`src/rtl/ps2_pkg.sv`:
```
// Shared constants and types for the PS/2 keyboard receiver.
package ps2_pkg;

    localparam logic [7:0] PS2_BREAK  = 8'hF0;
    localparam logic [7:0] PS2_EXT    = 8'hE0;
    localparam logic [7:0] PS2_LSHIFT = 8'h12;
    localparam logic [7:0] PS2_RSHIFT = 8'h59;

    localparam logic [7:0] ASCII_ENTER = 8'h0D;
    localparam logic [7:0] ASCII_BS    = 8'h08;
    localparam logic [7:0] ASCII_SPACE = 8'h20;

    typedef enum logic [1:0] {
        ST_IDLE  = 2'd0,
        ST_RECV  = 2'd1,
        ST_CHECK = 2'd2
    } rx_state_t;

endpackage

```
`src/rtl/scan2ascii.sv`:
```
// Scan code set 2 to ASCII lookup; 0 means the code has no translation.
module scan2ascii
    import ps2_pkg::*;
(
    input  logic [7:0] code,
    input  logic       shift,
    output logic [7:0] ascii
);

    logic [7:0] base;

    // Lowercase/digit table
    always_comb begin
        base = 8'h00;
        case (code)
            8'h1C: base = 8'h61; 8'h32: base = 8'h62; 8'h21: base = 8'h63;
            8'h23: base = 8'h64; 8'h24: base = 8'h65; 8'h2B: base = 8'h66;
            8'h34: base = 8'h67; 8'h33: base = 8'h68; 8'h43: base = 8'h69;
            8'h3B: base = 8'h6A; 8'h42: base = 8'h6B; 8'h4B: base = 8'h6C;
            8'h3A: base = 8'h6D; 8'h31: base = 8'h6E; 8'h44: base = 8'h6F;
            8'h4D: base = 8'h70; 8'h15: base = 8'h71; 8'h2D: base = 8'h72;
            8'h1B: base = 8'h73; 8'h2C: base = 8'h74; 8'h3C: base = 8'h75;
            8'h2A: base = 8'h76; 8'h1D: base = 8'h77; 8'h22: base = 8'h78;
            8'h35: base = 8'h79; 8'h1A: base = 8'h7A;
            8'h45: base = 8'h30; 8'h16: base = 8'h31; 8'h1E: base = 8'h32;
            8'h26: base = 8'h33; 8'h25: base = 8'h34; 8'h2E: base = 8'h35;
            8'h36: base = 8'h36; 8'h3D: base = 8'h37; 8'h3E: base = 8'h38;
            8'h46: base = 8'h39;
            8'h29: base = ASCII_SPACE;
            8'h5A: base = ASCII_ENTER;
            8'h66: base = ASCII_BS;
            default: base = 8'h00;
        endcase
    end

    // Shift only affects letters
    always_comb begin
        ascii = base;
        if (shift && (base >= 8'h61) && (base <= 8'h7A)) begin
            ascii = base - 8'h20;
        end
    end

endmodule

```
`src/rtl/ps2_key_receiver.sv`:
```
// PS/2 keyboard receiver: frame capture, make/break decode, ASCII keystroke FIFO.
// Optional PS2_SHIFT_EN: track shift keys and emit uppercase letters.
module ps2_key_receiver
    import ps2_pkg::*;
#(
    parameter int unsigned FIFO_DEPTH     = 8,
    parameter int unsigned TIMEOUT_CYCLES = 100000
) (
    input  logic       clk,
    input  logic       clrn,
    input  logic       ps2_clk,
    input  logic       ps2_data,
    output logic [7:0] ascii,
    output logic       valid,
    input  logic       ready,
    output logic [7:0] scan_code,
    output logic       overflow,
    output logic       frame_err
);

    localparam int unsigned AW   = $clog2(FIFO_DEPTH);
    localparam int unsigned WD_W = $clog2(TIMEOUT_CYCLES + 1);

    logic [2:0]      clk_sync;
    logic [2:0]      dat_sync;
    logic            fall;
    logic            bit_in;

    rx_state_t       state;
    rx_state_t       state_next;
    logic [3:0]      bitcnt;
    logic [9:0]      shreg;
    logic [WD_W-1:0] wd_cnt;
    logic            wd_hit;

    logic            shift_en;
    logic            frame_done;
    logic            timeout;
    logic            start_err;
    logic            frame_ok;
    logic [7:0]      code;

    logic [7:0]      held_key;
    logic [7:0]      held_key_next;
    logic            brk_pend;
    logic            brk_pend_next;
    logic            ext_pend;
    logic            ext_pend_next;
    logic            shift_held;
    logic [7:0]      xlat;
    logic            push;

`ifdef PS2_SHIFT_EN
    logic            shift_l;
    logic            shift_l_next;
    logic            shift_r;
    logic            shift_r_next;
`endif

    logic [7:0]      mem [FIFO_DEPTH];
    logic [AW:0]     wr_ptr;
    logic [AW:0]     rd_ptr;
    logic            empty;
    logic            full;
    logic            pop;
    logic            wr_en;

    // Input synchronisers
    always_ff @(posedge clk or negedge clrn) begin
        if (!clrn) begin
            clk_sync <= 3'b000;
            dat_sync <= 3'b000;
        end else begin
            clk_sync <= {clk_sync[1:0], ps2_clk};
            dat_sync <= {dat_sync[1:0], ps2_data};
        end
    end

    assign fall   = (clk_sync[2:1] == 2'b10);
    assign bit_in = dat_sync[1];
    assign wd_hit = (wd_cnt == WD_W'(TIMEOUT_CYCLES - 1));

    // Receive FSM: state register
    always_ff @(posedge clk or negedge clrn) begin
        if (!clrn) begin
            state <= ST_IDLE;
        end else begin
            state <= state_next;
        end
    end

    // Receive FSM: next state
    always_comb begin
        state_next = state;
        case (state)
            ST_IDLE: begin
                if (fall && !bit_in) state_next = ST_RECV;
            end
            ST_RECV: begin
                if (fall && (bitcnt == 4'd9)) state_next = ST_CHECK;
                else if (!fall && wd_hit)     state_next = ST_IDLE;
            end
            ST_CHECK: state_next = ST_IDLE;
            default:  state_next = ST_IDLE;
        endcase
    end

    // Receive FSM: control outputs
    always_comb begin
        shift_en   = 1'b0;
        frame_done = 1'b0;
        timeout    = 1'b0;
        start_err  = 1'b0;
        case (state)
            ST_IDLE: start_err = fall && bit_in;
            ST_RECV: begin
                shift_en = fall;
                timeout  = !fall && wd_hit;
            end
            ST_CHECK: frame_done = 1'b1;
            default: ;
        endcase
    end

    // Shift register, bit counter and inter-edge watchdog
    always_ff @(posedge clk or negedge clrn) begin
        if (!clrn) begin
            bitcnt <= 4'd0;
            shreg  <= 10'd0;
            wd_cnt <= '0;
        end else begin
            if (state == ST_IDLE) begin
                bitcnt <= 4'd0;
            end else if (shift_en) begin
                bitcnt <= bitcnt + 4'd1;
            end
            if (shift_en) begin
                shreg <= {bit_in, shreg[9:1]};
            end
            if ((state != ST_RECV) || fall) begin
                wd_cnt <= '0;
            end else begin
                wd_cnt <= wd_cnt + WD_W'(1);
            end
        end
    end

    assign code     = shreg[7:0];
    assign frame_ok = frame_done && (^shreg[8:0]) && shreg[9];

    // Registered status outputs
    always_ff @(posedge clk or negedge clrn) begin
        if (!clrn) begin
            scan_code <= 8'h00;
            frame_err <= 1'b0;
        end else begin
            frame_err <= (frame_done && !frame_ok) || timeout || start_err;
            if (frame_ok) begin
                scan_code <= code;
            end
        end
    end

`ifdef PS2_SHIFT_EN
    assign shift_held = shift_l || shift_r;
`else
    assign shift_held = 1'b0;
`endif

    scan2ascii u_scan2ascii (
        .code  (code),
        .shift (shift_held),
        .ascii (xlat)
    );

    // Make/break decoder, acting on the byte presented during CHECK
    always_comb begin
        held_key_next = held_key;
        brk_pend_next = brk_pend;
        ext_pend_next = ext_pend;
        push          = 1'b0;
`ifdef PS2_SHIFT_EN
        shift_l_next  = shift_l;
        shift_r_next  = shift_r;
`endif
        if (frame_ok) begin
            if (code == PS2_BREAK) begin
                brk_pend_next = 1'b1;
            end else if (code == PS2_EXT) begin
                ext_pend_next = 1'b1;
            end else if (brk_pend) begin
                if (code == held_key) held_key_next = 8'h00;
`ifdef PS2_SHIFT_EN
                if (code == PS2_LSHIFT) shift_l_next = 1'b0;
                if (code == PS2_RSHIFT) shift_r_next = 1'b0;
`endif
                brk_pend_next = 1'b0;
                ext_pend_next = 1'b0;
            end else if (ext_pend) begin
                ext_pend_next = 1'b0;
`ifdef PS2_SHIFT_EN
            end else if (code == PS2_LSHIFT) begin
                shift_l_next = 1'b1;
            end else if (code == PS2_RSHIFT) begin
                shift_r_next = 1'b1;
`endif
            end else if (code != held_key) begin
                held_key_next = code;
                push          = (xlat != 8'h00);
            end
        end
    end

    always_ff @(posedge clk or negedge clrn) begin
        if (!clrn) begin
            held_key <= 8'h00;
            brk_pend <= 1'b0;
            ext_pend <= 1'b0;
`ifdef PS2_SHIFT_EN
            shift_l  <= 1'b0;
            shift_r  <= 1'b0;
`endif
        end else begin
            held_key <= held_key_next;
            brk_pend <= brk_pend_next;
            ext_pend <= ext_pend_next;
`ifdef PS2_SHIFT_EN
            shift_l  <= shift_l_next;
            shift_r  <= shift_r_next;
`endif
        end
    end

    // Keystroke FIFO; extra pointer bit distinguishes full from empty
    assign empty = (wr_ptr == rd_ptr);
    assign full  = (wr_ptr[AW] != rd_ptr[AW]) && (wr_ptr[AW-1:0] == rd_ptr[AW-1:0]);
    assign valid = !empty;
    assign pop   = valid && ready;
    assign wr_en = push && (!full || pop);
    assign ascii = empty ? 8'h00 : mem[rd_ptr[AW-1:0]];

    always_ff @(posedge clk or negedge clrn) begin
        if (!clrn) begin
            wr_ptr   <= '0;
            rd_ptr   <= '0;
            overflow <= 1'b0;
        end else begin
            if (wr_en) wr_ptr <= wr_ptr + (AW+1)'(1);
            if (pop)   rd_ptr <= rd_ptr + (AW+1)'(1);
            if (push && full && !pop) overflow <= 1'b1;
        end
    end

    always_ff @(posedge clk) begin
        if (wr_en) begin
            mem[wr_ptr[AW-1:0]] <= xlat;
        end
    end

endmodule

```
`config.mk`:
```
export PLATFORM = asap7
export DESIGN_NAME = ps2_key_receiver
export DESIGN_NICKNAME = d
export VERILOG_FILES = /design/src/rtl/ps2_pkg.sv /design/src/rtl/scan2ascii.sv /design/src/rtl/ps2_key_receiver.sv
export SDC_FILE = /design/constraint.sdc
export NUM_CORES = 1
export LEC_CHECK = 0
export ABC_AREA = 1
export BUFFER_PORTS_ARGS = -buffer_cell BUFx4_ASAP7_75t_R
export CAP_MARGIN = 20
export CORE_AREA = 1 1 16.1 16.3
export CORNER = TC
export CTS_BUF_LIST = BUFx8_ASAP7_75t_R
export DETAILED_ROUTE_END_ITERATION = 8
export DIE_AREA = 0 0 17.1 17.3
export GPL_TIMING_DRIVEN = 1
export PLACE_DENSITY = 0.69
export RECOVER_POWER = 50
export SLEW_MARGIN = 30
export SYNTH_ARGS = -nofsm -noshare
export SYNTH_HDL_FRONTEND = slang
export SYNTH_HIERARCHICAL = 1
export SYNTH_MINIMUM_KEEP_SIZE = 0
export SYNTH_SLANG_ARGS = --single-unit
```
`constraint.sdc`:
```
# times in ps, capacitances in fF
create_clock -name clk -period 750 [get_ports clk]
set_input_delay 37.5 -clock clk [delete_from_list [all_inputs] [get_ports clk]]
set_output_delay 37.5 -clock clk [all_outputs]
set_load 1 [all_outputs]
```
==> flow_metrics.py, run 1 <==
metrics = {
    "yosys": {
        "yosys_warnings": 33,
        "synthSimpleGateAreaFrac_pct": 28.73,
        "ys_seq_area_share_pct": 35.55,
        "synth_top_area_cell": "DFFASRHQNx1",
        "synthCells": 951,
        "synth-adder-area-share_pct": 0,
        "synth_comb_area_leader": "simple AND/OR/NAND/NOR gates",
        "synth_top_area_share_pct": 20.36,
        "avgSynthCellArea_um2": 0.1292,
        "syn_area_um2": 122.9,
        "synth_common_cells": "INVx1, NOR2x1, AOI21x1, AO21x1",
        "synth_ff_type": "DFFASRHQNx1",
        "synth_compound_area_share_pct": 21.40,
        "synthXorXnorAreaFrac_pct": 3.405,
        "synth-async-reset-ratio_pct": 50.77,
        "yosys_register_bits": 130,
        "synth.distinct_cells": 44,
        "yosys-top-cells-area": "DFFASRHQNx1, DFFHQNx1, NOR2x1",
        "synth_most_common_cell": "INVx1",
    },
    "worst_hold_path": {
        "holdCritPathClass": "in2reg",
    },
    "finish": {
        "nNetsFinal": 1010,
        "drive_gt1_share_pct": 16.11,
        "fillers": 1253,
        "antenna_cells": 0,
        "stdcell_area_um2": 130.8,
        "synthToLayoutAreaGrowth_pct": 6.407,
    },
    "critical_path": {
        "worst_setup_path_end_kind": "register",
        "critical_path_arrival_ps": 705,
        "worstSetupPathType": "reg2reg",
        "worstPathRequired_ps": 799,
        "path_max_fanout": 68,
        "cp-start-kind": "register",
    },
    "floorplanning": {
        "boundaryPins": 24,
        "core-area_um2": 227.8,
        "die_w_um": 17.10,
        "die-area_um2": 295.8,
        "fp-row-count": 56,
        "start_util_pct": 53.94,
        "die_h_um": 17.30,
    },
    "detailed_routing": {
        "drt_iter0_markers": 138,
        "routed_wirelength_um": 2167,
        "drtAntennaViolNets": 0,
        "post_drt_wl_per_cell_um": 1.918,
        "viasPerCell": 6.854,
        "drc_errors": 0,
        "vias": 7745,
        "firstDrtPassIters": 4,
    },
    "run": {
        "cap_violations": 0,
    },
    "timing": {
        "slew_headroom_pct": 1.183,
        "fmax_ghz": 1.524,
        "rsz0062_at_grt": "false",
        "timing_hold_violations_final": 0,
        "finalSetupViolations": 0,
        "worstMarginPinSlew_ps": 316.2,
        "min_period_over_period_pct": 87.51,
        "finalMaxSlewViolations": 0,
        "min_period_ps": 656.3,
        "timing.setup.tns_ps": 0,
        "finClkSkew_ps": 5.226,
    },
    "grt": {
        "grt_use_m3_pct": 19.45,
        "grt_usage_pct": 9.155,
        "grt-ovfl-total": 0,
        "top_usage_layer": "M2",
        "grt_pass1_vias": 7194,
        "grt_max_degree": 69,
        "grt_pass1_wl_um": 3553,
        "grtUsagem2_pct": 21.51,
        "grtUsagem4_pct": 1.771,
    },
    "placement": {
        "dp_hpwl_um": 1518,
        "portBuffers": 23,
        "gp_congestion": 0.5551,
        "dpl_cell_area_um2": 125.9,
    },
    "clocking": {
        "root_buffer": "BUFx8",
        "clkTransAtPathRegs_ps": 18,
        "cts.sinks": 130,
        "clockBufferDepth": 2,
        "insertion_delay_ps": 64,
        "cts_inserted_buffers": 17,
        "cts_resized": 0,
        "cts_tree": "done",
        "cts_htree_levels": 4,
    },
    "power_and_ir_drop": {
        "ir_drop_uv": 2675,
        "powerDensity_nw_per_um2": 5348,
        "p_total_w": 0.0006992,
        "leakage_nw": 101.9,
    },
    "status": {
        "status": "finished clean",
    },
}
## worst paths after layout
check,start,to,slack [ps],cells past startpoint
worst max register to register,shreg[2],mem[6][4],94,17
worst min-delay path,ps2_clk,clk_sync[0],14,3
worst max-delay path,shreg[2],mem[6][4],94,17
min in group asynchronous,clrn,clk_sync[0],40,2
max in group asynchronous,clrn,wr_ptr[1],630,2
worst min register to register,clk_sync[0],clk_sync[1],46,1
## critical path: stages (launching register included)
cell and delay (ps):
DFFASRHQNx1 84, INVx1 73, INVx8 18, NAND2x2 29, AOI21x1 38, NAND2x2 22
OA21x2 27, NOR2x1 11, OAI21x1 16, AOI21x1 42, OR4x1 49, OA21x2 28
NAND2x1 15, NOR2x1 18, NAND3x2 19, BUFx10 42, NOR3x1 39, NOR2x1 15
## metal layers
metal	part of all wire, %	routed length (um)
M5	0.97	21
M6	0	0
M3	53	1139
M7	0	0
M2	41	881
M4	5.7	124
## cell families after synthesis
family          count (synthesis)
simple gates                  333
flops                         130
compound gates                239
xor+xnor                       26
other cells                     3
buf+inv                       220
## flip-flops by register name, summed over array words and instances, names as in the netlist
| name | cells |
|---|---|
| state | 2 |
| brk_pend | 1 |
| wr_ptr | 4 |
| dat_sync | 2 |
| scan_code | 8 |
| rd_ptr | 4 |
| mem | 64 |
| wd_cnt | 17 |
| bitcnt | 4 |
| clk_sync | 3 |
| overflow | 1 |
| ext_pend | 1 |
| frame_err | 1 |
| held_key | 8 |
| shreg | 10 |
## metrics by stage
stage / std cells / hold slack, ps / utilization [%] / setup slack [ps]
2_1_floorplan: 1016 / 16.34 / - / 208.3
3_3_place_gp: 1093 / 47.16 / 55.25 / 129.6
3_5_place_dp: 1093 / 46.91 / 55.25 / 122.9
4_1_cts: 1129 / 4.013 / 57.38 / 123.3
5_1_grt: 1130 / 10.18 / 57.40 / 77.52
6_report: 1130 / 14.48 / 57.40 / 93.71
## power breakdown
part | internal (W) | switching, W
combinational | 0.000126 | 0.000174
clock | 0.0000872 | 0.0000917
sequential | 0.000192 | 0.0000275
## repair_timing
action                    4_1_cts  5_1_grt
setup buffers                   0        0
hold buffers                    4        1
hold endpoints to repair        2        3
## layout by cell type (no fill, tap or decap), drive strengths merged, types with 3 or more instances in the layout
master	netlist	routed
XNOR2	14	14
AOI21	87	87
OA21	14	14
NAND2	51	51
AND3	32	32
INV	156	170
OAI21	27	27
AOI221	8	8
OR3	20	20
AO221	3	3
AND2	23	23
AND5	3	3
OA211	16	16
BUF	64	51
XOR2	12	12
NOR2	124	124
TIEHI	1	66
AND4	5	5
DFFASRHQN	66	66
NOR3	67	67
NAND3	5	5
DFFHQN	64	64
AO21	81	81
## cell type report
class	count	area [um2]	share of cell area, %
clock inverter	15	1.589	1.215
tap	112	3.266	2.498
multi-input combinational	598	65.79	50.31
timing repair buffer	34	3.383	2.587
clock buffer	17	2.974	2.275
inverter	156	7.100	5.430
sequential	130	43.68	33.41
tie	68	2.974	2.275
No activity file was read; power rests on OpenSTA's default activity.
==> run 2: changes to the inputs <==
--- a/config.mk
+++ b/config.mk
@@ -6,16 +6,17 @@
 export NUM_CORES = 1
 export LEC_CHECK = 0
 export ABC_AREA = 1
-export BUFFER_PORTS_ARGS = -buffer_cell BUFx4_ASAP7_75t_R
 export CAP_MARGIN = 20
 export CORE_AREA = 1 1 16.1 16.3
 export CORNER = TC
 export CTS_BUF_LIST = BUFx8_ASAP7_75t_R
 export DETAILED_ROUTE_END_ITERATION = 8
 export DIE_AREA = 0 0 17.1 17.3
+export DONT_BUFFER_PORTS = 1
+export GPL_ROUTABILITY_DRIVEN = 0
 export GPL_TIMING_DRIVEN = 1
-export PLACE_DENSITY = 0.69
-export RECOVER_POWER = 50
+export PLACE_DENSITY = 0.68
+export RECOVER_POWER = 25
 export SLEW_MARGIN = 30
 export SYNTH_ARGS = -nofsm -noshare
 export SYNTH_HDL_FRONTEND = slang
==> flow_metrics.py, run 2 (synthesized netlist as in run 1, its figures left out) <==
metrics = {
    "status": {
        "status": "finished clean",
    },
    "critical_path": {
        "worstSetupPathType": "reg2reg",
        "worstPathRequired_ps": 806,
        "crit_top_cell": "AOI21x1",
        "critical_path_arrival_ps": 680,
        "worst_setup_path_end_kind": "register",
        "crit_family": "compound AO/OA/AOI/OAI gates",
        "crit_path_cell_trace": "INVx1, INVx8, NAND2x2, AOI21x1, NAND2x2, OA21x2, NOR2x1, OAI21x1, AOI21x1, OR4x1, OA21x2, NAND3x1, NOR3x2, BUFx6f, AOI21x1, NOR2x1",
        "cpPeakStageDelay_ps": 83,
        "cp-start-kind": "register",
        "path_max_fanout": 67,
        "path_buf_inv": 3,
        "cp_slowest_cell": "DFFASRHQNx1",
    },
    "timing": {
        "rsz0062_at_grt": "false",
        "finClkSkew_ps": 5.396,
        "timing.setup.tns_ps": 0,
        "fmax_ghz": 1.602,
        "finalSetupViolations": 0,
        "finalMaxSlewViolations": 0,
        "min_period_ps": 624.3,
        "min_period_over_period_pct": 83.24,
        "slew_headroom_pct": 3.721,
        "timing_hold_violations_final": 0,
        "worstMarginPinSlew_ps": 308.1,
    },
    "detailed_routing": {
        "routed_wirelength_um": 2194,
        "post_drt_wl_per_cell_um": 1.971,
        "vias": 7749,
        "drtAntennaViolNets": 0,
        "viasPerCell": 6.962,
        "drt_iter0_markers": 185,
        "drc_errors": 0,
        "firstDrtPassIters": 3,
    },
    "power_and_ir_drop": {
        "ir_drop_uv": 1921,
        "p_clk_share_pct": 26.5,
        "leakage_nw": 98.76,
        "switchingPower_w": 0.0002873,
        "p_comb_share_pct": 41.4,
        "switching_share_pct": 42.07,
        "intPower_w": 0.0003955,
        "powerDensity_nw_per_um2": 5285,
        "p_total_w": 0.0006829,
        "seq_power_share_pct": 32.1,
    },
    "grt": {
        "grt_max_degree": 68,
        "grt_pass1_vias": 7009,
        "grt-ovfl-total": 0,
        "grt_pass1_wl_um": 3577,
        "grt_usage_pct": 9.226,
    },
    "clocking": {
        "cts_inserted_buffers": 17,
        "cts.sinks": 130,
        "root_buffer": "BUFx8",
        "clkTransAtPathRegs_ps": 16,
        "cts_hold_buf": 8,
        "insertion_delay_ps": 64,
        "cts_htree_levels": 4,
        "clockBufferDepth": 2,
        "post-cts-setup-buffers": 0,
        "cts_tree": "done",
    },
    "finish": {
        "nNetsFinal": 993,
        "antenna_cells": 0,
        "multi_input_area_um2": 65.79,
        "final_common_cell": "INVx1",
        "largest_reg_flops": 64,
        "drive_gt1_share_pct": 14.69,
        "synthToLayoutAreaGrowth_pct": 5.162,
        "final_cell_mix": "INVx1, NOR2x1, AOI21x1, AO21x1",
        "seqCellArea_um2": 43.68,
        "fillers": 1214,
    },
    "floorplanning": {
        "die_h_um": 17.30,
        "fp-row-count": 56,
        "die-area_um2": 295.8,
        "die_w_um": 17.10,
        "boundaryPins": 24,
        "core-area_um2": 227.8,
        "start_util_pct": 53.94,
    },
    "placement": {
        "dp_hpwl_um": 1518,
        "portBuffers": 0,
    },
    "worst_hold_path": {
        "holdCritPathClass": "in2reg",
    },
    "run": {
        "cap_violations": 0,
    },
}
[run 2: final cells by class]
cell class | count | share of cell area [%]
tie cells | 68 | 2.302
inverters | 156 | 5.495
flip-flops and latches | 130 | 33.80
repair buffers | 17 | 1.230
multi-input cells | 598 | 50.91
clock inverters | 14 | 1.298
clock buffers | 18 | 2.437
well taps | 112 | 2.527
[run 2: path summary, 6_finish.rpt]
check / from / to / slack (ps) / depth (start not counted)
min in group asynchronous: clrn / clk_sync[0] / 67 / 3
min: ready / rd_ptr[0] / 7 / 3
max in group asynchronous: clrn / wr_ptr[2] / 617 / 3
min reg2reg: clk_sync[0] / clk_sync[1] / 46 / 1
max reg2reg: shreg[2] / mem[6][2] / 126 / 16
max: shreg[2] / mem[6][2] / 126 / 16
[run 2: layer usage]
metal	global-route usage (%)	wire, um	vias up
M3	18.57	1107	321
M7	0	0	-
M2	22.54	893	4329
M1	-	-	3074
M5	1.541	25	0
M4	2.253	169	25
M6	0	0	0
[run 2: power groups by stage]
| stage | sequential, W | clock [W] | combinational [W] |
|---|---|---|---|
| 2_1_floorplan | 0.000205 | 0 | 0.000284 |
| 3_3_place_gp | 0.000225 | 0 | 0.000279 |
| 3_5_place_dp | 0.000225 | 0 | 0.000280 |
| 4_1_cts | 0.000220 | 0.000183 | 0.000284 |
| 5_1_grt | 0.000221 | 0.000190 | 0.000297 |
| 6_report | 0.000219 | 0.000181 | 0.000283 |
[run 2: worst min-delay path, delay by kind of cell]
kind | cells | cell delay (ps)
xor+xnor | 1 | 28
buf+inv | 1 | 5
simple gates | 1 | 13
[run 2: metrics by stage]
| stage | utilization [%] | setup slack, ps | area, um2 | instances | hold slack (ps) |
|---|---|---|---|---|---|
| floorplan | - | 208.3 | 125.7 | 1016 | 16.34 |
| global placement | 54.32 | 141.0 | 123.7 | 1072 | 17.47 |
| detailed placement | 54.32 | 135.3 | 123.7 | 1072 | 17.72 |
| CTS | 56.74 | 130.2 | 129.3 | 1112 | 0.2320 |
| global route | 56.73 | 102.3 | 129.2 | 1113 | 3.786 |
| finish | 56.73 | 125.7 | 129.2 | 1113 | 7.225 |
==> run 3: changes to the inputs <==
==> constraint.sdc (replaced) <==
# times in ps, capacitances in fF
create_clock -name clk -period 630 [get_ports clk]
set_input_delay 31.5 -clock clk [delete_from_list [all_inputs] [get_ports clk]]
set_output_delay 31.5 -clock clk [all_outputs]
set_load 1 [all_outputs]
==> flow_metrics.py, run 3 (synthesized netlist as in run 1, its figures left out) <==
metrics = {
    "clocking": {
        "root_buffer": "BUFx8",
        "clkTransAtPathRegs_ps": 19,
        "cts.sinks": 130,
        "clockBufferDepth": 2,
        "cts_htree_levels": 4,
        "insertion_delay_ps": 65,
        "cts_tree": "done",
        "cts_inserted_buffers": 17,
        "post-cts-setup-buffers": 0,
    },
    "power_and_ir_drop": {
        "seq_power_share_pct": 31.7,
        "switching_share_pct": 41.90,
        "p_comb_share_pct": 43.1,
        "switchingPower_w": 0.0003391,
        "powerDensity_nw_per_um2": 6230,
        "ir_drop_uv": 3276,
        "p_clk_share_pct": 25.2,
        "leakage_nw": 100.3,
        "intPower_w": 0.0004700,
    },
    "critical_path": {
        "cp-start-kind": "register",
        "worst_setup_path_end_kind": "register",
        "reg2reg_depth": 16,
        "r2r-start": "shreg[2]",
        "worstSetupPathType": "reg2reg",
        "path_max_fanout": 67,
        "worstPathRequired_ps": 683,
        "critical_path_arrival_ps": 647,
        "crit_path_start": "shreg[2]",
    },
    "timing": {
        "fmax_ghz": 1.684,
        "finalSetupViolations": 0,
        "min_period_ps": 593.7,
        "worstMarginPinSlew_ps": 192.6,
        "min_period_over_period_pct": 94.24,
        "timing_hold_violations_final": 0,
        "rsz0062_at_grt": "false",
        "slew_headroom_pct": 39.82,
        "timing.setup.tns_ps": 0,
        "finalMaxSlewViolations": 0,
        "fin_ws_ps": 36.29,
        "finClkSkew_ps": 5.913,
    },
    "detailed_routing": {
        "post_drt_wl_per_cell_um": 1.940,
        "route.m4.wl_um": 139,
        "viasPerCell": 6.928,
        "drc_errors": 0,
        "drtAntennaViolNets": 0,
        "wl_m2_um": 899,
        "firstDrtPassIters": 3,
        "wl_m3_um": 1129,
        "routed_wirelength_um": 2192,
        "vias": 7829,
        "drt_iter0_markers": 230,
    },
    "grt": {
        "grt_pass1_vias": 7056,
        "grt_pass1_wl_um": 3549,
        "grt-ovfl-total": 0,
        "grt_max_degree": 68,
        "grt_usage_pct": 9.197,
    },
    "status": {
        "status": "finished clean",
    },
    "placement": {
        "dp_slack_ps": 68.35,
        "dp_hpwl_um": 1516,
        "portBuffers": 0,
        "dp.cells": 1082,
    },
    "finish": {
        "multi_input_area_um2": 65.79,
        "synthToLayoutAreaGrowth_pct": 5.696,
        "fillers": 1223,
        "seqCellArea_um2": 43.68,
        "final_common_cell": "INVx1",
        "final-instance-count-excl-fill": 1130,
        "largest_reg_flops": 64,
        "final_cell_mix": "INVx1, NOR2x1, AOI21x1, AO21x1",
        "drive_gt1_share_pct": 16.01,
        "antenna_cells": 0,
        "final_core_util_pct": 57.01,
        "nNetsFinal": 1010,
    },
    "worst_hold_path": {
        "hold_path_depth": 4,
        "holdCritPathClass": "in2reg",
        "worstHoldStart": "ps2_data",
    },
    "floorplanning": {
        "die-area_um2": 295.8,
        "fp-row-count": 56,
        "boundaryPins": 24,
        "core-area_um2": 227.8,
        "die_w_um": 17.10,
        "die_h_um": 17.30,
        "start_util_pct": 53.94,
    },
    "run": {
        "cap_violations": 0,
    },
}
-- run 3: cell count changes in the layout (fill, tap and decap cells not counted), sizes merged --
cell	delta
BUF	+16
CKINVDC	-2
INV	+3
-- run 3: final cells by class --
cell class | count | area share [%]
well taps | 112 | 2.515
tie cells | 68 | 2.290
flip-flops and latches | 130 | 33.63
repair buffers | 34 | 2.245
inverters | 156 | 5.467
clock inverters | 15 | 0.9093
clock buffers | 17 | 2.290
multi-input cells | 598 | 50.65
-- run 3: layer usage --
metal | track usage, % | part of all wire (%) | vias up
M1 | - | - | 3105
M2 | 22.11 | 41 | 4400
M3 | 19.11 | 52 | 295
M4 | 1.940 | 6.3 | 29
M5 | 1.486 | 1.1 | 0
M6 | 0 | 0 | 0
M7 | 0 | 0 | -
-- run 3: path summary, 6_finish.rpt --
kind | end | slack, ps
setup / recovery | wr_ptr[3] | 36
hold / removal | dat_sync[0] | 16
setup reg to reg | wr_ptr[3] | 36
hold reg to reg | clk_sync[1] | 46
max in group asynchronous | rd_ptr[0] | 454
min in group asynchronous | wd_cnt[5] | 28
-- run 3: metrics by stage --
step | area (um2) | total power (W) | hold WS, ps
after floorplan | 125.7 | 0.0005825 | 10.34
after global placement | 124.6 | 0.0006065 | 11.69
after detailed placement | 124.6 | 0.0006070 | 11.56
after CTS | 129.8 | 0.0008116 | 12.66
after global routing | 129.9 | 0.0008375 | 14.62
final | 129.9 | 0.0008092 | 16.46
-- run 3: power by group through the flow --
| stage | clock (W) | sequential [W] | combinational, W |
|---|---|---|---|
| finish | 0.000204 | 0.000256 | 0.000349 |
| global route | 0.000214 | 0.000258 | 0.000366 |
| CTS | 0.000206 | 0.000256 | 0.000349 |
| detailed placement | 0 | 0.000262 | 0.000345 |
| global placement | 0 | 0.000262 | 0.000344 |
| floorplan | 0 | 0.000244 | 0.000338 |
-- run 3: worst max-delay path, cell delays in order (launching register included) --
cell and delay, ps:
DFFASRHQNx1 61, INVx1 62, INVx8 18, NAND2x2 29, NOR2x2 21, AO21x2 35, NAND2x2 13, INVx2 9
AO21x1 20, AND2x2 40, OR4x1 45, OA21x2 28, NAND3x1 29, NOR3x2 21, BUFx6f 40, NAND2x1 43
OAI21x1 16
-- run 3: repair_timing --
item | 4_1_cts | 5_1_grt
endpoints found under the setup margin | 0 | 0
hold buffers | 14 | 0
hold endpoints to repair | 69 | 0
